Note: the PDK is modified. The flow below ran on ASAP7 with modified .lib files, in which the cells' delays, pin capacitances and power were randomly rescaled. The results are therefore not those of the original ASAP7. The other PDK files (.lef, .gds, wire RC) are unchanged.

### config.mk
export PLATFORM = asap7
export DESIGN_NAME = detection_collector
export DESIGN_NICKNAME = d
export VERILOG_FILES = /design/src/rtl/detection_collector.sv
export SDC_FILE = /design/constraint.sdc
export NUM_CORES = 1
export LEC_CHECK = 0
export BUFFER_PORTS_ARGS = -buffer_cell BUFx2_ASAP7_75t_R
export CAP_MARGIN = 15
export CORE_MARGIN = 1.5
export CORE_UTILIZATION = 50
export CORNER = WC
export CTS_CLUSTER_DIAMETER = 10
export DETAILED_ROUTE_END_ITERATION = 6
export GPL_ROUTABILITY_DRIVEN = 0
export PLACE_DENSITY = 0.7
export SLEW_MARGIN = 40
export SYNTH_ARGS = -nofsm -noshare
export SYNTH_HDL_FRONTEND = slang
export SYNTH_SLANG_ARGS = --single-unit
export WC_NLDM_LIB_FILES = /design/modified/asap7sc7p5t_AO_RVT_SS_nldm_211120.lib /design/modified/asap7sc7p5t_INVBUF_RVT_SS_nldm_220122.lib /design/modified/asap7sc7p5t_OA_RVT_SS_nldm_211120.lib /design/modified/asap7sc7p5t_SIMPLE_RVT_SS_nldm_211120.lib /design/modified/asap7sc7p5t_SEQ_RVT_SS_nldm_220123.lib
### constraint.sdc
# times in ps, capacitances in fF
create_clock -name clk_fpga -period 1175 [get_ports clk_fpga]
set_input_delay 235 -clock clk_fpga [delete_from_list [all_inputs] [get_ports clk_fpga]]
set_output_delay 235 -clock clk_fpga [all_outputs]
set_load 2 [all_outputs]
### src/rtl/detection_collector.sv
// Collects positive window verdicts, rescales them to original-frame coordinates and queues them for the host.
// Optional DETECTION_MERGE_EN: drop detections within MERGE_DIST of the last one pushed in the frame.
module detection_collector #(
  parameter int DATA_WIDTH_12                = 12,
  parameter int FIFO_DEPTH                   = 8,
  parameter int SCALE_X_Q8                   = 256,
  parameter int SCALE_Y_Q8                   = 256,
  parameter int FRAME_ORIGINAL_CAMERA_WIDTH  = 10,
  parameter int FRAME_ORIGINAL_CAMERA_HEIGHT = 10,
  parameter int MERGE_DIST                   = 1
) (
  input  logic                     clk_fpga,
  input  logic                     reset_fpga,
  input  logic                     inspect_done,
  input  logic                     candidate,
  input  logic [DATA_WIDTH_12-1:0] resize_x,
  input  logic [DATA_WIDTH_12-1:0] resize_y,
  input  logic                     frame_end,
  input  logic                     det_ready,
  output logic                     o_det_valid,
  output logic [DATA_WIDTH_12-1:0] o_det_x,
  output logic [DATA_WIDTH_12-1:0] o_det_y,
  output logic                     o_frame_done,
  output logic [DATA_WIDTH_12-1:0] o_frame_count,
  output logic                     o_overflow
);

  localparam int DW = DATA_WIDTH_12;
  localparam int AW = $clog2(FIFO_DEPTH);
  localparam int PW = AW + 1;
  localparam logic [DW-1:0] MAX_X   = DW'(FRAME_ORIGINAL_CAMERA_WIDTH - 1);
  localparam logic [DW-1:0] MAX_Y   = DW'(FRAME_ORIGINAL_CAMERA_HEIGHT - 1);
  localparam logic [DW-1:0] CNT_MAX = '1;

  typedef enum logic [1:0] {IDLE, SCALE, PUSH} state_t;

  state_t          state_q, state_d;
  logic            inspect_done_q;
  logic [DW-1:0]   cap_x_q, cap_x_d, cap_y_q, cap_y_d;
  logic            pend_valid_q, pend_valid_d;
  logic [DW-1:0]   pend_x_q, pend_x_d, pend_y_q, pend_y_d;
  logic [19:0]     px_q, px_d, py_q, py_d;
  logic [DW-1:0]   cnt_q, cnt_d, frame_count_q, frame_count_d;
  logic            frame_done_q, frame_done_d;
  logic            overflow_q, overflow_d;
  logic            close_req_q, close_req_d;
  logic [PW-1:0]   wr_ptr_q, wr_ptr_d, rd_ptr_q, rd_ptr_d;
  logic [DW-1:0]   mem_x_q [FIFO_DEPTH];
  logic [DW-1:0]   mem_y_q [FIFO_DEPTH];

  logic            ev, cand_event, empty, full, pop, push, merge_hit, close_fire;
  logic [DW-1:0]   scaled_x, scaled_y, det_x, det_y;

  assign ev         = inspect_done && !inspect_done_q;
  assign cand_event = ev && candidate;

  assign empty = (wr_ptr_q == rd_ptr_q);
  assign full  = (wr_ptr_q[AW] != rd_ptr_q[AW]) && (wr_ptr_q[AW-1:0] == rd_ptr_q[AW-1:0]);
  assign pop   = !empty && det_ready;

  assign scaled_x = DW'(px_q >> 8);
  assign scaled_y = DW'(py_q >> 8);
  assign det_x    = (scaled_x > MAX_X) ? MAX_X : scaled_x;
  assign det_y    = (scaled_y > MAX_Y) ? MAX_Y : scaled_y;

  // Close only when nothing can still reach the FIFO this frame.
  assign close_fire = close_req_q && (state_q == IDLE) && !pend_valid_q && !ev;

`ifdef DETECTION_MERGE_EN
  localparam logic [DW-1:0] MERGE_R = DW'(MERGE_DIST);
  logic            hist_valid_q, hist_valid_d;
  logic [DW-1:0]   hist_x_q, hist_x_d, hist_y_q, hist_y_d;
  logic [DW-1:0]   dist_x, dist_y;

  assign dist_x    = (det_x >= hist_x_q) ? det_x - hist_x_q : hist_x_q - det_x;
  assign dist_y    = (det_y >= hist_y_q) ? det_y - hist_y_q : hist_y_q - det_y;
  assign merge_hit = hist_valid_q && (dist_x <= MERGE_R) && (dist_y <= MERGE_R);
`else
  logic unused_cfg;
  assign unused_cfg = (MERGE_DIST != 0);
  assign merge_hit  = 1'b0;
`endif

  always_comb begin
    state_d       = state_q;
    cap_x_d       = cap_x_q;
    cap_y_d       = cap_y_q;
    pend_valid_d  = pend_valid_q;
    pend_x_d      = pend_x_q;
    pend_y_d      = pend_y_q;
    px_d          = px_q;
    py_d          = py_q;
    cnt_d         = cnt_q;
    frame_count_d = frame_count_q;
    frame_done_d  = 1'b0;
    overflow_d    = overflow_q;
    push          = 1'b0;

    unique case (state_q)
      IDLE: begin
        if (pend_valid_q) begin
          cap_x_d      = pend_x_q;
          cap_y_d      = pend_y_q;
          pend_valid_d = 1'b0;
          state_d      = SCALE;
          // A same-cycle event refills the slot just vacated.
          if (cand_event) begin
            pend_valid_d = 1'b1;
            pend_x_d     = resize_x;
            pend_y_d     = resize_y;
          end
        end else if (cand_event) begin
          cap_x_d = resize_x;
          cap_y_d = resize_y;
          state_d = SCALE;
        end
      end
      SCALE: begin
        px_d    = 20'(cap_x_q) * 20'(SCALE_X_Q8);
        py_d    = 20'(cap_y_q) * 20'(SCALE_Y_Q8);
        state_d = PUSH;
      end
      PUSH: begin
        state_d = IDLE;
        if (!merge_hit) begin
          if (!full || pop) push = 1'b1;
          else              overflow_d = 1'b1;
        end
      end
      default: state_d = IDLE;
    endcase

    if (cand_event && (state_q != IDLE)) begin
      if (pend_valid_q) begin
        overflow_d = 1'b1;
      end else begin
        pend_valid_d = 1'b1;
        pend_x_d     = resize_x;
        pend_y_d     = resize_y;
      end
    end

    if (push && (cnt_q != CNT_MAX)) cnt_d = cnt_q + 1'b1;

    if (close_fire) begin
      frame_done_d  = 1'b1;
      frame_count_d = cnt_d;
      cnt_d         = '0;
    end
    close_req_d = close_fire ? 1'b0 : (close_req_q || frame_end);

    wr_ptr_d = wr_ptr_q + PW'(push);
    rd_ptr_d = rd_ptr_q + PW'(pop);

`ifdef DETECTION_MERGE_EN
    hist_valid_d = hist_valid_q;
    hist_x_d     = hist_x_q;
    hist_y_d     = hist_y_q;
    if (push) begin
      hist_valid_d = 1'b1;
      hist_x_d     = det_x;
      hist_y_d     = det_y;
    end
    if (close_fire) hist_valid_d = 1'b0;
`endif
  end

  always_ff @(posedge clk_fpga) begin
    if (reset_fpga) begin
      state_q        <= IDLE;
      inspect_done_q <= 1'b0;
      cap_x_q        <= '0;
      cap_y_q        <= '0;
      pend_valid_q   <= 1'b0;
      pend_x_q       <= '0;
      pend_y_q       <= '0;
      px_q           <= '0;
      py_q           <= '0;
      cnt_q          <= '0;
      frame_count_q  <= '0;
      frame_done_q   <= 1'b0;
      overflow_q     <= 1'b0;
      close_req_q    <= 1'b0;
      wr_ptr_q       <= '0;
      rd_ptr_q       <= '0;
    end else begin
      state_q        <= state_d;
      inspect_done_q <= inspect_done;
      cap_x_q        <= cap_x_d;
      cap_y_q        <= cap_y_d;
      pend_valid_q   <= pend_valid_d;
      pend_x_q       <= pend_x_d;
      pend_y_q       <= pend_y_d;
      px_q           <= px_d;
      py_q           <= py_d;
      cnt_q          <= cnt_d;
      frame_count_q  <= frame_count_d;
      frame_done_q   <= frame_done_d;
      overflow_q     <= overflow_d;
      close_req_q    <= close_req_d;
      wr_ptr_q       <= wr_ptr_d;
      rd_ptr_q       <= rd_ptr_d;
    end
  end

`ifdef DETECTION_MERGE_EN
  always_ff @(posedge clk_fpga) begin
    if (reset_fpga) begin
      hist_valid_q <= 1'b0;
      hist_x_q     <= '0;
      hist_y_q     <= '0;
    end else begin
      hist_valid_q <= hist_valid_d;
      hist_x_q     <= hist_x_d;
      hist_y_q     <= hist_y_d;
    end
  end
`endif

  // Storage has no reset; the outputs are masked while the FIFO is empty.
  always_ff @(posedge clk_fpga) begin
    if (push) begin
      mem_x_q[wr_ptr_q[AW-1:0]] <= det_x;
      mem_y_q[wr_ptr_q[AW-1:0]] <= det_y;
    end
  end

  assign o_det_valid   = !empty;
  assign o_det_x       = empty ? '0 : mem_x_q[rd_ptr_q[AW-1:0]];
  assign o_det_y       = empty ? '0 : mem_y_q[rd_ptr_q[AW-1:0]];
  assign o_frame_done  = frame_done_q;
  assign o_frame_count = frame_count_q;
  assign o_overflow    = overflow_q;

endmodule

### asap7_excerpts/config.mk
# Some lines of asap7/config.mk
# A value set with ?= is a default, which the design's own settings replace.
export DONT_USE_CELLS          = *x1p*_ASAP7* *xp*_ASAP7*
export DONT_USE_CELLS          += SDF* ICG*
export IO_PLACER_H             ?= M4
export IO_PLACER_V             ?= M5
export MIN_ROUTING_LAYER       ?= M2
export MIN_CLK_ROUTING_LAYER   ?= M4
export MAX_ROUTING_LAYER       ?= M7
### asap7_excerpts/tech.lef
# Some lines of asap7/lef/asap7_tech_1x_201209.lef
LAYER M2
  TYPE ROUTING ;
  DIRECTION HORIZONTAL ;
  WIDTH 0.018 ;
  PITCH 0.045 0.036 ;
END M2
LAYER M3
  TYPE ROUTING ;
  DIRECTION VERTICAL ;
  PITCH 0.036 ;
  WIDTH 0.018 ;
END M3
LAYER M4
  TYPE ROUTING ;
  DIRECTION HORIZONTAL ;
  PITCH 0.048 ;
  WIDTH 0.024 ;
END M4
LAYER M5
  TYPE ROUTING ;
  DIRECTION VERTICAL ;
  PITCH 0.048 ;
  WIDTH 0.024 ;
END M5
LAYER M6
  TYPE ROUTING ;
  DIRECTION HORIZONTAL ;
  PITCH 0.064 ;
  WIDTH 0.032 ;
END M6
LAYER M7
  TYPE ROUTING ;
  DIRECTION VERTICAL ;
  PITCH 0.064 ;
  WIDTH 0.032 ;
  TYPE ROUTING ;
  DIRECTION VERTICAL ;
END M7
# Some lines of asap7/lef/asap7sc7p5t_28_R_1x_220121a.lef
SITE asap7sc7p5t
  CLASS CORE ;
  SIZE 0.054 BY 0.270 ;
END asap7sc7p5t
### asap7_excerpts/setRC.tcl
# Some lines of asap7/setRC.tcl
# Resistance in kohm and capacitance in fF, per um of wire. Final timing uses extracted values instead.
set_layer_rc -layer M2 -resistance 4.62311E-02 -capacitance 1.84542E-01
set_layer_rc -layer M3 -resistance 3.63251E-02 -capacitance 1.53955E-01
set_layer_rc -layer M4 -resistance 2.03083E-02 -capacitance 1.89434E-01
set_layer_rc -layer M5 -resistance 1.93005E-02 -capacitance 1.71593E-01
set_layer_rc -layer M6 -resistance 1.18619E-02 -capacitance 1.76146E-01
set_layer_rc -layer M7 -resistance 1.25311E-02 -capacitance 1.47030E-01
set_wire_rc -signal -resistance 3.23151E-02 -capacitance 1.73323E-01
set_wire_rc -clock -resistance 5.13971E-02 -capacitance 1.44549E-01
### asap7_excerpts/modified/cells.lib
/* modified .lib (not the original values) */
/* An excerpt, not the whole library; the values are the modified ones that the flow read. Cells:
   for some kinds of gate, the type with the most instances after synthesis (run 1). Some cells of
   the worst setup path after layout (run 1) are included. Delay tables are given for some arcs of
   that path, cut to the rows and columns near its slews and loads. Of an arc's conditions, only
   those that set its delay on the path are kept. The other tables are samples, cut to their first
   index points. All files have the units and conditions of the first. Everything else is left out.
   */
/* /design/modified/asap7sc7p5t_AO_RVT_SS_nldm_211120.lib (modified) */
library (asap7sc7p5t_AO_RVT_SS_nldm_211120) {
  delay_model : table_lookup;
  capacitive_load_unit (1,ff);
  leakage_power_unit : "1pW";
  time_unit : "1ps";
  voltage_unit : "1V";
  nom_voltage : 0.63;
  lu_table_template (delay_template_7x7_x1) {
    variable_1 : input_net_transition;
    variable_2 : total_output_net_capacitance;
  }
  cell (AOI21x1_ASAP7_75t_R) {
    area : 0.11664;
    leakage_power () {
      value : 1627.89;
    }
    pin (Y) {
      direction : output;
      function : "(!A1 * !B) + (!A2 * !B)";
      timing () {
        related_pin : "A1";
        timing_sense : negative_unate;
        timing_type : combinational;
        cell_rise (delay_template_7x7_x1) {
          index_1 ("5, 10, 20");
          index_2 ("0.36, 0.72, 1.44");
          values ( \
            "22.0414, 26.5399, 35.2015", \
            "24.2171, 28.7484, 37.5353", \
            "28.3346, 33.0871, 41.9204" \
          );
        }
      }
    }
    pin (A1) {
      direction : input;
      capacitance : 1.1324;
      rise_capacitance : 1.12289;
      fall_capacitance : 1.1324;
    }
    pin (A2) {
      direction : input;
      capacitance : 0.973887;
      rise_capacitance : 0.973887;
      fall_capacitance : 0.971413;
    }
    pin (B) {
      direction : input;
      capacitance : 1.17298;
      rise_capacitance : 1.17298;
      fall_capacitance : 1.17066;
    }
  }
}
/* /design/modified/asap7sc7p5t_INVBUF_RVT_SS_nldm_220122.lib (modified) */
library (asap7sc7p5t_INVBUF_RVT_SS_nldm_211120) {
  lu_table_template (delay_template_7x7_x1) {
    variable_1 : input_net_transition;
    variable_2 : total_output_net_capacitance;
  }
  cell (BUFx2_ASAP7_75t_R) {
    area : 0.0729;
    leakage_power () {
      value : 1433.28;
    }
    pin (Y) {
      direction : output;
      function : "A";
      timing () {
        related_pin : "A";
        timing_sense : positive_unate;
        timing_type : combinational;
        cell_fall (delay_template_7x7_x1) {
          index_1 ("5, 10, 20, 40, 80, 160");
          index_2 ("1.44, 2.88, 5.76, 11.52");
          values ( \
            "29.3516, 34.2775, 42.6511, 57.9805", \
            "31.1027, 36.0129, 44.3983, 59.7433", \
            "34.9359, 39.8634, 48.2376, 63.6098", \
            "42.3886, 47.3242, 55.6652, 70.8779", \
            "54.1513, 59.4141, 68.076, 83.5316", \
            "69.5304, 75.3573, 84.4733, 100.327" \
          );
        }
      }
    }
    pin (A) {
      direction : input;
      capacitance : 0.53689;
      rise_capacitance : 0.53689;
      fall_capacitance : 0.536757;
    }
  }
  cell (INVx1_ASAP7_75t_R) {
    area : 0.04374;
    leakage_power () {
      value : 360.651;
    }
    pin (Y) {
      direction : output;
      function : "!A";
      timing () {
        related_pin : "A";
        timing_sense : negative_unate;
        timing_type : combinational;
        cell_fall (delay_template_7x7_x1) {
          index_1 ("160, 320");
          index_2 ("1.44, 2.88, 5.76, 11.52");
          values ( \
            "76.7721, 105.162, 148.176, 209.641", \
            "104.125, 144.013, 204.104, 291.12" \
          );
        }
      }
    }
    pin (A) {
      direction : input;
      capacitance : 0.665581;
      rise_capacitance : 0.665581;
      fall_capacitance : 0.664829;
    }
  }
}
/* /design/modified/asap7sc7p5t_OA_RVT_SS_nldm_211120.lib (modified) */
library (asap7sc7p5t_OA_RVT_SS_nldm_211120) {
  lu_table_template (delay_template_7x7_x1) {
    variable_1 : input_net_transition;
    variable_2 : total_output_net_capacitance;
  }
  power_lut_template (power_template_7x7_x1) {
    variable_1 : input_transition_time;
    variable_2 : total_output_net_capacitance;
  }
  cell (OA211x2_ASAP7_75t_R) {
    area : 0.11664;
    leakage_power () {
      value : 2065.14;
    }
    pin (Y) {
      direction : output;
      function : "(A1 * B * C) + (A2 * B * C)";
      timing () {
        related_pin : "C";
        timing_sense : positive_unate;
        timing_type : combinational;
        when : "(A1 * A2 * B)";
        cell_fall (delay_template_7x7_x1) {
          index_1 ("20, 40, 80");
          index_2 ("1.44, 2.88");
          values ( \
            "109.063, 120.452", \
            "122.498, 133.823", \
            "149.752, 160.934" \
          );
        }
      }
      internal_power () {
        related_pin : "C";
        when : "(!A1 * A2 * B)";
        rise_power (power_template_7x7_x1) {
          index_1 ("5, 10, 20");
          index_2 ("1.44, 2.88");
          values ( \
            "0.167277, 0.17166", \
            "0.16649, 0.170887", \
            "0.165105, 0.169851" \
          );
        }
      }
    }
    pin (A1) {
      direction : input;
      capacitance : 0.565647;
      rise_capacitance : 0.562567;
      fall_capacitance : 0.565647;
    }
    pin (A2) {
      direction : input;
      capacitance : 0.601754;
      rise_capacitance : 0.601754;
      fall_capacitance : 0.601191;
    }
    pin (B) {
      direction : input;
      capacitance : 0.456178;
      rise_capacitance : 0.456178;
      fall_capacitance : 0.449919;
    }
    pin (C) {
      direction : input;
      capacitance : 0.468945;
      rise_capacitance : 0.468945;
      fall_capacitance : 0.460336;
    }
  }
}
/* /design/modified/asap7sc7p5t_SIMPLE_RVT_SS_nldm_211120.lib (modified) */
library (asap7sc7p5t_SIMPLE_RVT_SS_nldm_211120) {
  lu_table_template (delay_template_7x7_x1) {
    variable_1 : input_net_transition;
    variable_2 : total_output_net_capacitance;
  }
  power_lut_template (power_template_7x7_x1) {
    variable_1 : input_transition_time;
    variable_2 : total_output_net_capacitance;
  }
  cell (AND3x1_ASAP7_75t_R) {
    area : 0.08748;
    pin (Y) {
      direction : output;
      function : "(A * B * C)";
      timing () {
        related_pin : "B";
        timing_sense : positive_unate;
        timing_type : combinational;
        cell_fall (delay_template_7x7_x1) {
          index_1 ("20, 40");
          index_2 ("0.72, 1.44");
          values ( \
            "35.2361, 40.5398", \
            "43.4555, 48.9031" \
          );
        }
      }
    }
    pin (A) {
      direction : input;
      capacitance : 0.581588;
      rise_capacitance : 0.579869;
      fall_capacitance : 0.581588;
    }
    pin (B) {
      direction : input;
      capacitance : 0.541801;
      rise_capacitance : 0.541801;
      fall_capacitance : 0.532103;
    }
    pin (C) {
      direction : input;
      capacitance : 0.540964;
      rise_capacitance : 0.540964;
      fall_capacitance : 0.529392;
    }
  }
  cell (AND4x1_ASAP7_75t_R) {
    area : 0.10206;
    leakage_power () {
      value : 1535.57;
    }
    pin (Y) {
      direction : output;
      function : "(A * B * C * D)";
    }
    pin (A) {
      direction : input;
      capacitance : 0.586245;
      rise_capacitance : 0.585547;
      fall_capacitance : 0.586245;
    }
    pin (B) {
      direction : input;
      capacitance : 0.541597;
      rise_capacitance : 0.541597;
      fall_capacitance : 0.53226;
    }
    pin (C) {
      direction : input;
      capacitance : 0.537748;
      rise_capacitance : 0.537748;
      fall_capacitance : 0.526786;
    }
    pin (D) {
      direction : input;
      capacitance : 0.55807;
      rise_capacitance : 0.55807;
      fall_capacitance : 0.54569;
    }
  }
  cell (MAJx2_ASAP7_75t_R) {
    area : 0.13122;
    leakage_power () {
      value : 2609.93;
    }
    pin (Y) {
      direction : output;
      function : "(A * B) + (A * C) + (B * C)";
      timing () {
        related_pin : "A";
        timing_sense : positive_unate;
        timing_type : combinational;
        cell_rise (delay_template_7x7_x1) {
          index_1 ("5, 10, 20");
          index_2 ("1.44, 2.88");
          values ( \
            "52.6386, 62.4152", \
            "55.1708, 64.9201", \
            "60.4779, 70.2059" \
          );
        }
      }
    }
    pin (A) {
      direction : input;
      capacitance : 0.750438;
      rise_capacitance : 0.750052;
      fall_capacitance : 0.750438;
    }
    pin (B) {
      direction : input;
      capacitance : 1.41241;
      rise_capacitance : 1.40107;
      fall_capacitance : 1.41241;
    }
    pin (C) {
      direction : input;
      capacitance : 1.19154;
      rise_capacitance : 1.19154;
      fall_capacitance : 1.18923;
    }
  }
  cell (NAND2x1_ASAP7_75t_R) {
    area : 0.08748;
    leakage_power () {
      value : 775.124;
    }
    pin (Y) {
      direction : output;
      function : "(!A) + (!B)";
      timing () {
        related_pin : "A";
        timing_sense : negative_unate;
        timing_type : combinational;
        cell_rise (delay_template_7x7_x1) {
          index_1 ("5, 10");
          index_2 ("0.72, 1.44, 2.88");
          values ( \
            "22.4933, 29.6257, 43.5898", \
            "24.9641, 32.1576, 46.1797" \
          );
        }
      }
      internal_power () {
        related_pin : "B";
        rise_power (power_template_7x7_x1) {
          index_1 ("5, 10, 20");
          index_2 ("0.72, 1.44");
          values ( \
            "0.136254, 0.140516", \
            "0.130658, 0.135994", \
            "0.126313, 0.129191" \
          );
        }
      }
    }
    pin (A) {
      direction : input;
      capacitance : 0.980393;
      rise_capacitance : 0.980393;
      fall_capacitance : 0.945965;
    }
    pin (B) {
      direction : input;
      capacitance : 0.979911;
      rise_capacitance : 0.979813;
      fall_capacitance : 0.979911;
    }
  }
  cell (NOR2x1_ASAP7_75t_R) {
    area : 0.08748;
    leakage_power () {
      value : 1460.73;
    }
    pin (Y) {
      direction : output;
      function : "(!A * !B)";
      timing () {
        related_pin : "A";
        timing_sense : negative_unate;
        timing_type : combinational;
        cell_rise (delay_template_7x7_x1) {
          index_1 ("5, 10, 20");
          index_2 ("0.72, 1.44, 2.88");
          values ( \
            "15.7575, 21.0121, 31.4067", \
            "17.6018, 22.8954, 33.3326", \
            "20.7945, 26.1276, 36.6284" \
          );
        }
      }
    }
    pin (A) {
      direction : input;
      capacitance : 1.10004;
      rise_capacitance : 1.06832;
      fall_capacitance : 1.10004;
    }
    pin (B) {
      direction : input;
      capacitance : 1.11812;
      rise_capacitance : 1.11812;
      fall_capacitance : 1.1161;
    }
  }
  cell (OR3x1_ASAP7_75t_R) {
    area : 0.08748;
    leakage_power () {
      value : 1249.81;
    }
    pin (Y) {
      direction : output;
      function : "(A) + (B) + (C)";
      timing () {
        related_pin : "B";
        timing_sense : positive_unate;
        timing_type : combinational;
        cell_fall (delay_template_7x7_x1) {
          index_1 ("20, 40");
          index_2 ("0.72, 1.44");
          values ( \
            "57.9366, 64.947", \
            "63.4642, 70.4931" \
          );
        }
      }
    }
    pin (A) {
      direction : input;
      capacitance : 0.730408;
      rise_capacitance : 0.730408;
      fall_capacitance : 0.729424;
    }
    pin (B) {
      direction : input;
      capacitance : 0.679501;
      rise_capacitance : 0.670731;
      fall_capacitance : 0.679501;
    }
    pin (C) {
      direction : input;
      capacitance : 0.680194;
      rise_capacitance : 0.668312;
      fall_capacitance : 0.680194;
    }
  }
  cell (TIELOx1_ASAP7_75t_R) {
    area : 0.04374;
    leakage_power () {
      value : 1.96633;
    }
    pin (L) {
      direction : output;
      function : "0";
    }
  }
  cell (XOR2x2_ASAP7_75t_R) {
    area : 0.16038;
    leakage_power () {
      value : 1744.51;
    }
    pin (Y) {
      direction : output;
      function : "(A * !B) + (!A * B)";
      timing () {
        related_pin : "A";
        timing_sense : positive_unate;
        timing_type : combinational;
        when : "!B";
        cell_rise (delay_template_7x7_x1) {
          index_1 ("5, 10");
          index_2 ("1.44, 2.88, 5.76");
          values ( \
            "39.8478, 47.2131, 59.9033", \
            "41.6049, 48.9544, 61.6357" \
          );
        }
      }
    }
    pin (A) {
      direction : input;
      capacitance : 1.16074;
      rise_capacitance : 1.0734;
      fall_capacitance : 1.16074;
    }
    pin (B) {
      direction : input;
      capacitance : 1.23458;
      rise_capacitance : 1.23458;
      fall_capacitance : 1.22362;
    }
  }
}
/* /design/modified/asap7sc7p5t_SEQ_RVT_SS_nldm_220123.lib (modified) */
library (asap7sc7p5t_SEQ_RVT_SS_nldm_220123) {
  lu_table_template (delay_template_7x7) {
    variable_1 : input_net_transition;
    variable_2 : total_output_net_capacitance;
  }
  power_lut_template (passive_power_template_7x1) {
    variable_1 : input_transition_time;
  }
  cell (DFFHQNx1_ASAP7_75t_R) {
    area : 0.2916;
    leakage_power () {
      value : 3463.06;
    }
    pin (QN) {
      direction : output;
      function : "IQN";
      timing () {
        related_pin : "CLK";
        timing_sense : non_unate;
        timing_type : rising_edge;
        cell_rise (delay_template_7x7) {
          index_1 ("20, 40, 80");
          index_2 ("5.76, 11.52, 23.04");
          values ( \
            "146.864, 195.116, 289.025", \
            "155.492, 203.751, 297.678", \
            "168.656, 216.903, 310.81" \
          );
        }
      }
    }
    pin (CLK) {
      direction : input;
      capacitance : 0.473436;
      rise_capacitance : 0.473361;
      fall_capacitance : 0.473436;
      internal_power () {
        when : "(!D * !QN)";
        fall_power (passive_power_template_7x1) {
          index_1 ("5, 10");
          values ( \
            "0.631823, 0.628879" \
          );
        }
      }
    }
    pin (D) {
      direction : input;
      capacitance : 0.55621;
      rise_capacitance : 0.55621;
      fall_capacitance : 0.549776;
    }
    ff (IQN,IQNN) {
      clocked_on : "CLK";
      next_state : "!D";
    }
  }
}
# results with the modified .lib
# Cells and area after synthesis (run 1), for the excerpt's cell types
# synth_cells_by_type
lib_cell	count	area_um2
DFFHQNx1	175	51.030
INVx1	134	5.861
OA211x2	109	12.714
NAND2x1	86	7.523
AND4x1	70	7.144
BUFx2	63	4.593
OR3x1	62	5.424
AOI21x1	35	4.082
AND3x1	32	2.799
NOR2x1	7	0.612
XOR2x2	4	0.642
MAJx2	1	0.131
TIELOx1	1	0.044
types not in the excerpt (31)	182	24.232
all cells	961	126.831

# Slew, load and delay along the final worst setup path (run 1)
# Extracted parasitics: loads include the wires, and delays are computed at the effective capacitance, not at the whole load.
# layout_launch
path_type	flip-flop to output port
launch_clk_at_ps	136.5
# layout_arcs
lib_cell	arc	edges	wire_delay_in_ps	in_slew_ps	load_fF	cell_delay_ps
DFFHQNx1	CLK to QN	rise to rise	0.0	29.3	7.77	167.4
INVx1	A to Y	rise to fall	0.8	163.4	3.56	116.0
BUFx2	A to Y	fall to fall	0.2	133.0	7.10	82.2
OA211x2	C to Y	fall to fall	0.5	50.1	0.97	125.7
OR3x1	B to Y	fall to fall	0.1	39.3	0.82	64.2
AND3x1	B to Y	fall to fall	0.1	26.2	0.66	37.4
BUFx2	A to Y	fall to fall	0.1	19.3	2.37	37.7
# layout_capture
arrival_time_ps	769.3
required_ps	940.0
setup_slack_ps	170.7

# results with the modified .lib
==> results of run 1 <==
stage by stage:
step | hold WS [ps] | area (µm²) | utilization, %
3_5_place_dp | 115 | 130 | 52.1
6_report | 115 | 136 | 54.9
4_1_cts | 116 | 136 | 54.9
5_1_grt | 119 | 136 | 54.9
3_3_place_gp | 115 | 128 | 51.4
2_1_floorplan | 112 | 127 | -
layout by cell type (no fill, tap or decap), drive strengths merged, types with 6 or more instances in the layout:
master,synthesis,routed
OA211,109,109
AND5,6,6
AOI211,25,25
TIELO,1,16
OR3,62,62
NOR3,6,6
AO21,36,36
CKINVDC,0,7
AOI21,35,35
INV,136,141
BUF,96,110
DFFHQN,175,175
AND3,32,32
AND2,9,9
NAND2,87,87
OA21,14,14
AND4,71,71
AO31,9,9
NOR2,8,8
OR5,11,11
OAI21,8,8
synth_stat cells, drive strengths merged:
library cell	instances
AND2	9
XOR2	4
AOI21	35
AND3	32
OA21	14
OAI21	8
OA31	3
AO21	36
DFFHQN	175
AO211	1
OA211	109
OR3	62
OAI22	3
NAND2	87
NOR3	6
AO31	9
NOR2	8
NAND3	1
AND5	6
OR4	5
BUF	96
TIELO	1
INV	136
AOI211	25
MAJ	1
AND4	71
XNOR2	5
OR2	2
OR5	11
cell families (layout without fill, tap and decap cells):
family	after synthesis	count (layout)	share of synthesized area [%]
other	1	16	0.0345
XOR/XNOR	9	9	1.17
buffers and inverters	232	258	11.7
adder cells (fa/ha/maj)	1	1	0.103
AND/OR/NAND/NOR	300	300	22.7
flip-flops	175	175	40.2
AO/OA/AOI/OAI	243	243	24.1
metal layers:
metal  share of wire, %  vias to the layer above  GRT usage (%)
M3                   46                      454           14.4
M6                    0                        0              0
M1                    -                     3395              -
M5                  1.9                        0           1.70
M2                   44                     4652           20.3
M7                    0                        -              0
M4                  8.2                       47           2.13
path summary, 6_finish.rpt:
check / startpoint / cells after the start / end / slack (ps)
setup / recovery: rd_ptr_q[1]$_SDFF_PP0_ / 6 / o_det_x[0] / 171
setup reg to reg: rd_ptr_q[1]$_SDFF_PP0_ / 6 / o_frame_count[8]$_SDFFE_PP0P_ / 417
hold reg to reg: o_frame_count[7]$_SDFFE_PP0P_ / 1 / o_frame_count[7]$_SDFFE_PP0P_ / 115
hold / removal: o_frame_count[7]$_SDFFE_PP0P_ / 1 / o_frame_count[7]$_SDFFE_PP0P_ / 115
area by class of cell:
type | instances | area (µm²) | share of cell area [%]
timing repair buffer | 90 | 7.38 | 5.41
inverter | 136 | 6.11 | 4.48
clock inverter | 12 | 2.83 | 2.07
multi-input combinational | 553 | 60.9 | 44.7
tie | 16 | 0.700 | 0.513
sequential | 175 | 51.1 | 37.5
clock buffer | 20 | 3.99 | 2.93
tap | 116 | 3.38 | 2.48
registers in the layout, indices dropped and copies added, names as in the netlist, 2 cells and up:
register       flops
cap_x_q           12
cap_y_q           12
cnt_q             12
mem_x_q           32
mem_y_q           32
o_frame_count     12
pend_x_q          12
pend_y_q          12
px_q              12
py_q              12
rd_ptr_q           4
state_q            2
wr_ptr_q           4
where the power goes:
| group | leakage [nW] | switching (mW) | internal (mW) |
|---|---|---|---|
| combinational | 1010 | 0.0190 | 0.0150 |
| sequential | 526 | 0.00448 | 0.206 |
| clock | 75.9 | 0.0641 | 0.0630 |
==> metrics.txt, run 1 <==
Hold-fix buffers, CTS 0; num rows 58; clock sink count 175; Max Cap Viol 0; Power Dens Cells 2730 nW/µm²; status finished clean; Max Buffers Root-to-Sink 2; Crit Path Category reg -> out; peak supply drop 1.31 mV; DR vias/cell 7.65; DP Worst Slack 323 ps; Starting Density 51.0%; Fin Clk Skew 11.0 ps; M4 routed WL 194 µm; CTS tree done; Clock Latency Late Sink 140 ps; CP bufs+invs 3; FMAX 996 MHz; top cell type's share of synthesized area 40.2%; CORE AREA 249 µm²; Worst Max-Slew Pin Slew 184 ps; Final setup viols 0; synthesized area 127 µm²; DP Cell Count 1,086; P_leak 1610 nW; Filler cells 1,215; Hold Path Class reg -> reg; sequential element share of the synthesized area 40.2%; Synth area leaders DFFHQNx1 (40%), OA211x2 (10%), NAND2x1 (5.9%); Worst EP arrival 769 ps; post-cts resize count 0; Setup TNS 0 ps; Seq cells post-synth 175; synth unique cells 44; vias in the first global route 7,652; clock-pin slew on the worst setup and hold paths 30 ps; All-Layer GR Usage 7.86%; Detailed Route WL 2.37 mm; min setup slack post-route 171 ps; Final Non-Filler Cells 1,118; Slew HR 42.6%; slowest stage cell, crit path DFFHQNx1; largest net degree at the start of global routing 45; CTS buffer count 17; post-DP HPWL 1.68 mm; Tot Pwr 0.373 mW; setup bufs post-CTS 0; area of the die 358 µm²; Yosys top cell by area DFFHQNx1; Critical Path, Cell by Cell INVx1, BUFx2, OA211x2, OR3x1, AND3x1, BUFx2; Final Critical Period 1004 ps; Die Ht 18.9 µm; net total in the final layout 1,019; WL M2 1.05 mm; die width 18.9 µm; DR vias 8,548; total gr overflow 0; ANT nets after route 0; IO Port Bufs 52; Residual DRC 0; most common cell type on the critical path BUFx2; post-synthesis area per instance 0.132 µm²; Slew Viols, Final 0; Critical Path Sink Type primary output; ANT cells 0; Routed WL per cell 2.12 µm; Root Driver BUFx4; max incr delay on CP 167 ps; area grow syn2layout 7.61%; Req. time, crit path 940 ps; global-route wire length before repair 3.81 mm; First-pass DRT Iterations 4; Initial DRC Count 256; Period Utilization, post-route 85.5%; io pins 69; Syn Inst Count 961; cell family with the largest share of critical-path delay buffers and inverters; Worst Setup Start Kind flop; final hold viol count 0; Max Fanout on Critical Path 12; H-tree depth 4; RSZ-0062 raised after global routing false; Yosys warnings 1; routed length on M3 1.09 mm; share of cells above drive strength 1 32.3%
(Power assumes the default switching activity.)
==> run 2: changes to the inputs <==
--- a/config.mk
+++ b/config.mk
@@ -16,2 +16,3 @@
 export PLACE_DENSITY = 0.7
+export RECOVER_POWER = 25
 export SLEW_MARGIN = 40
==> constraint.sdc (replaced) <==
# times in ps, capacitances in fF
create_clock -name clk_fpga -period 1175 [get_ports clk_fpga]
set_input_delay 58.75 -clock clk_fpga [delete_from_list [all_inputs] [get_ports clk_fpga]]
set_output_delay 58.75 -clock clk_fpga [all_outputs]
set_load 2 [all_outputs]
# results with the modified .lib
==> metrics.txt, run 2 (synthesized netlist as in run 1, its figures left out) <==
area grow syn2layout 7.09% (was 7.61%); status complete, but fails checks (was finished clean); CORE AREA 249 µm² (unchanged); num rows 58 (unchanged); most frequent cells in the layout DFFHQNx1 (172), INVx1 (135), OA211x2 (109) (was DFFHQNx1 (169), INVx1 (130), OA211x2 (109)); Max Cap Viol 0 (unchanged); Hold Crit Start frame_end (was o_frame_count[7]$_SDFFE_PP0P_); Starting Density 51.0% (unchanged); Finished Cell Area 136 µm² (about the same); H-tree depth 4 (unchanged); Setup TNS 0 ps (unchanged); Internal 0.288 mW (was 0.284 mW); CTS buffer count 17 (unchanged); Residual DRC 0 (unchanged); Max Fanout on Critical Path 41 (was 12); routed length on M3 1.08 mm (was 1.09 mm); clock-pin slew on the worst setup and hold paths 31 ps (was 30 ps); Flop pwr share 56.3% (was 56.5%); Slew Viols, Final 26 (was 0); IO Port Bufs 52 (unchanged); post-cts resize count 0 (unchanged); First-pass DRT Iterations 4 (unchanged); Hold Path Class in -> reg (was reg -> reg); Routed WL per cell 2.06 µm (was 2.12 µm); vias in the first global route 7,484 (was 7,652); area of the die 358 µm² (unchanged); Final Non-Filler Cells 1,120 (was 1,118); share of cells above drive strength 1 31.5% (was 32.3%); crit path launch rd_ptr_q[0]$_SDFF_PP0_ (was rd_ptr_q[1]$_SDFF_PP0_); Detailed Route WL 2.31 mm (was 2.37 mm); Die Ht 18.9 µm (unchanged); P_leak 1610 nW (about the same); Req. time, crit path 1116 ps (was 940 ps); DP Worst Slack 413 ps (was 323 ps); global-route wire length before repair 3.74 mm (was 3.81 mm); FMAX 1170 MHz (was 996 MHz); total gr overflow 0 (unchanged); Filler cells 1,301 (was 1,215); Max Buffers Root-to-Sink 2 (unchanged); clock sink count 175 (unchanged); Period Utilization, post-route 72.5% (was 85.5%); Final setup viols 0 (unchanged); slack of the worst reg-to-reg path 391 ps (was 417 ps); setup bufs post-CTS 0 (unchanged); All-Layer GR Usage 7.69% (was 7.86%); Final Critical Period 851 ps (was 1004 ps); peak supply drop 1.28 mV (was 1.31 mV); Critical Path Sink Type primary output (unchanged); WL M2 987 µm (was 1.05 mm); RSZ-0062 raised after global routing false (unchanged); Switch Pwr 0.0842 mW (was 0.0876 mW); io pins 69 (unchanged); Worst Max-Slew Pin Slew 506 ps (was 184 ps); Switching Share 22.5% (was 23.5%); Worst Setup Start Kind flop (unchanged); Logic pwr share 9.4% (about the same); Root Driver BUFx4 (unchanged); DP Cell Count 1,086 (unchanged); post-DP HPWL 1.64 mm (was 1.68 mm); Worst EP arrival 793 ps (was 769 ps); Hold-fix buffers, CTS 3 (was 0); Crit Path Category reg -> out (unchanged); DR vias/cell 7.51 (was 7.65); r2r startpoint inspect_done_q$_SDFF_PP0_ (was rd_ptr_q[1]$_SDFF_PP0_); M4 routed WL 192 µm (was 194 µm); Slew HR -58.0% (was 42.6%); die width 18.9 µm (unchanged); min setup slack post-route 324 ps (was 171 ps); ANT cells 0 (unchanged); net total in the final layout 1,022 (was 1,019); final hold viol count 0 (unchanged); most common cell after layout, fill and taps aside DFFHQNx1 (unchanged); largest net degree at the start of global routing 42 (was 45); Initial DRC Count 290 (was 256); failing checks max-slew violations; Fin Clk Skew 11.5 ps (was 11.0 ps); Min Hold Slack 11.0 ps (was 115 ps); DR vias 8,407 (was 8,548); CTS tree done (unchanged); Clock Latency Late Sink 138 ps (was 140 ps); Power Dens Cells 2750 nW/µm² (was 2730 nW/µm²); ANT nets after route 0 (unchanged); placed inst area 130 µm² (about the same); Clock power frac 34.3% (was 34.1%)
## run 2: changes by cell type in the layout (fill, tap and decap cells not counted), sizes merged
cell | previous run | this run
CKINVDC | 7 | 4
BUF | 110 | 113
INV | 141 | 143
## run 2: power by group through the flow
stage / Clock (mW) / Sequential [mW] / Combinational (mW)
floorplan: 0 / 0.217 / 0.0307
global placement: 0 / 0.218 / 0.0339
detailed placement: 0 / 0.218 / 0.0354
CTS: 0.129 / 0.211 / 0.0356
global route: 0.134 / 0.211 / 0.0372
finish: 0.128 / 0.211 / 0.0354
## run 2: worst paths after layout
path / to / depth (start not counted)
setup reg to reg: cap_y_q[1]$_SDFFE_PP0P_ / 9
setup / recovery: o_det_y[3] / 7
hold / removal: close_req_q$_SDFF_PP0_ / 3
hold reg to reg: o_frame_count[7]$_SDFFE_PP0P_ / 1
## run 2: area by class of cell
type	count	area (µm²)	area share [%]
Clock buffer	20	4.32	3.18
Sequential cell	175	51.1	37.6
Tie cell	16	0.700	0.515
Inverter	136	5.99	4.41
Timing Repair Buffer	93	7.45	5.49
Clock inverter	11	2.07	1.52
Multi-Input combinational cell	553	60.8	44.8
Tap cell	116	3.38	2.49
## run 2: stage by stage
| step | power (mW) | util [%] |
|---|---|---|
| after floorplan | 0.248 | - |
| after global placement | 0.252 | 51.3 |
| after detailed placement | 0.253 | 52.1 |
| after CTS | 0.375 | 54.8 |
| after global routing | 0.382 | 54.6 |
| final | 0.374 | 54.6 |
## run 2: routing by layer
layer	part of all wire, %	global-route usage (%)
M3	47	14.3
M2	43	19.5
M7	0	0
M4	8.3	2.33
M5	1.8	1.42
M6	0	0
## run 2: worst max-delay path: stages (launching register included)
cell      delay [ps]
DFFHQNx3         175
BUFx6f            57
BUFx4             89
NAND2x1           72
OA211x2          101
OR3x1             44
AND3x1            53
BUFx2             41
==> run 3: changes to the inputs <==
- PLACE_DENSITY: 0.7 -> 0.73
- clock period: 1175 -> 680 ps (I/O delays scaled with it)
# results with the modified .lib
==> metrics.txt, run 3 (synthesized netlist as in run 1, its figures left out) <==
Detailed Route WL 2.43 mm (was 2.31 mm); Max Buffers Root-to-Sink 2 (unchanged); FMAX 1500 MHz; largest net degree at the start of global routing 60 (was 42); r2r startpoint rd_ptr_q[0]$_SDFF_PP0_ (was inspect_done_q$_SDFF_PP0_); Final Critical Period 666 ps; global-route wire length before repair 3.80 mm (was 3.74 mm); IO Port Bufs 52 (unchanged); peak supply drop 1.76 mV (was 1.28 mV); Routed WL per cell 2.12 µm (was 2.06 µm); Initial DRC Count 212 (was 290); Finished Cell Area 139 µm² (was 136 µm²); num rows 58 (unchanged); H-tree depth 4 (unchanged); Critical Path Sink Type primary output (unchanged); clock sink count 175 (unchanged); share of cells above drive strength 1 33.9% (was 31.5%); CORE AREA 249 µm² (unchanged); Worst EP arrival 632 ps (was 793 ps); ANT cells 0 (unchanged); failing checks max-slew violations (unchanged); area grow syn2layout 9.60% (was 7.09%); total gr overflow 0 (unchanged); Tot Pwr 0.635 mW (was 0.374 mW); vias in the first global route 7,755 (was 7,484); DR vias/cell 7.51 (about the same); Power Dens Cells 4560 nW/µm² (was 2750 nW/µm²); clock-pin slew on the worst setup and hold paths 33 ps (was 31 ps); CTS buffer count 17 (unchanged); All-Layer GR Usage 7.92% (was 7.69%); ANT nets after route 0 (unchanged); final hold viol count 0 (unchanged); Die Ht 18.9 µm (unchanged); Req. time, crit path 646 ps (was 1116 ps); DR vias 8,613 (was 8,407); crit path launch rd_ptr_q[0]$_SDFF_PP0_ (unchanged); most frequent cells in the layout DFFHQNx1 (173), INVx1 (134), OA211x2 (109) (was DFFHQNx1 (172), INVx1 (135), OA211x2 (109)); status complete, but fails checks (unchanged); post-DP HPWL 1.59 mm (was 1.64 mm); Root Driver BUFx4 (unchanged); Starting Density 51.0% (unchanged); Max Cap Viol 0 (unchanged); Period Utilization, post-route 97.9%; area of the die 358 µm² (unchanged); RSZ-0062 raised after global routing true (was false); Final setup viols 0 (unchanged); Slew Viols, Final 17 (was 26); P_leak 1670 nW (was 1610 nW); Hold Path Class in -> reg (unchanged); Slew HR -2.04% (was -58.0%); Crit Path Category reg -> out (unchanged); Worst Max-Slew Pin Slew 327 ps (was 506 ps); Max Fanout on Critical Path 8 (was 41); slack of the worst reg-to-reg path 16 ps (was 391 ps); CTS tree done (unchanged); most common cell after layout, fill and taps aside DFFHQNx1 (unchanged); net total in the final layout 1,048 (was 1,022); Worst Setup Start Kind flop (unchanged); Fin Clk Skew 11.8 ps (was 11.5 ps); Hold Crit Start resize_x[0] (was frame_end); die width 18.9 µm (unchanged); placed inst area 130 µm² (about the same); Clock Latency Late Sink 141 ps (was 138 ps); Residual DRC 0 (unchanged); io pins 69 (unchanged); First-pass DRT Iterations 4 (unchanged)
run 3: cell count changes in the layout (fill, tap and decap cells not counted), sizes merged:
cell	previous run	this run
CKINVDC	4	5
BUF	113	136
INV	143	146
run 3: timing repair:
| item | 4_1_cts | 5_1_grt |
|---|---|---|
| gates cloned | 3 | 2 |
| resized for setup | 9 | 23 |
| endpoints found under the setup margin | 8 | 8 |
| pin swaps | 9 | 11 |
| hold endpoints to repair | 6 | 0 |
| hold buffers | 7 | 0 |
| setup buffers | 6 | 3 |
run 3: through the flow:
step | TNS [ps] | hold WS [ps] | util (%) | setup WS [ps] | std cells
after floorplan | 0 | 48.4 | - | 136 | 976
after global placement | 0 | 88.1 | 52.1 | 61.8 | 1088
after detailed placement | 0 | 88.6 | 52.2 | 46.6 | 1093
after CTS | 0 | 3.31 | 55.4 | 3.01 | 1141
after global routing | -16.7 | 3.27 | 55.9 | -4.28 | 1147
final | 0 | 10.3 | 55.9 | 14.3 | 1147
run 3: path summary, 6_finish.rpt:
| path | end | depth (start not counted) |
|---|---|---|
| worst max-delay path | o_det_x[0] | 7 |
| worst min-delay path | pend_x_q[0]$_SDFFE_PP0P_ | 3 |
| worst max register to register | mem_y_q[2][0]$_DFFE_PP_ | 9 |
| worst min register to register | o_frame_count[7]$_SDFFE_PP0P_ | 1 |
run 3: worst max-delay path, stage by stage, from the launching register on:
cell and delay [ps]:
DFFHQNx3 133, BUFx12f 44, BUFx12f 37, NAND2x2 20
OA211x2 117, OR3x1 64, AND3x1 39, BUFx3 34
run 3: report_power, final:
part,internal (mW),total (mW),switching [mW]
Sequential,0.355,0.364,0.00798
Clock,0.0948,0.205,0.110
Combinational,0.0294,0.0658,0.0354
Total,0.480,0.635,0.153
run 3: cell type report:
cell class | instances | area [µm²]
fill | 1257 | 110
multi-input combinational | 553 | 61.2
sequential | 175 | 51.1
timing repair buffer | 119 | 10.6
inverter | 136 | 6.02
tap | 116 | 3.38
clock buffer | 17 | 3.37
clock inverter | 15 | 2.62
tie | 16 | 0.700
run 3: per-layer routing:
layer  vias to the layer above  wire length, µm  GRT usage, %
M7                           -                1        0.0469
M2                        4615              993          19.5
M3                         478             1160          15.3
M5                           2               53          1.74
M1                        3452                -             -
M6                           2                0        0.0170
M4                          64              218          1.98
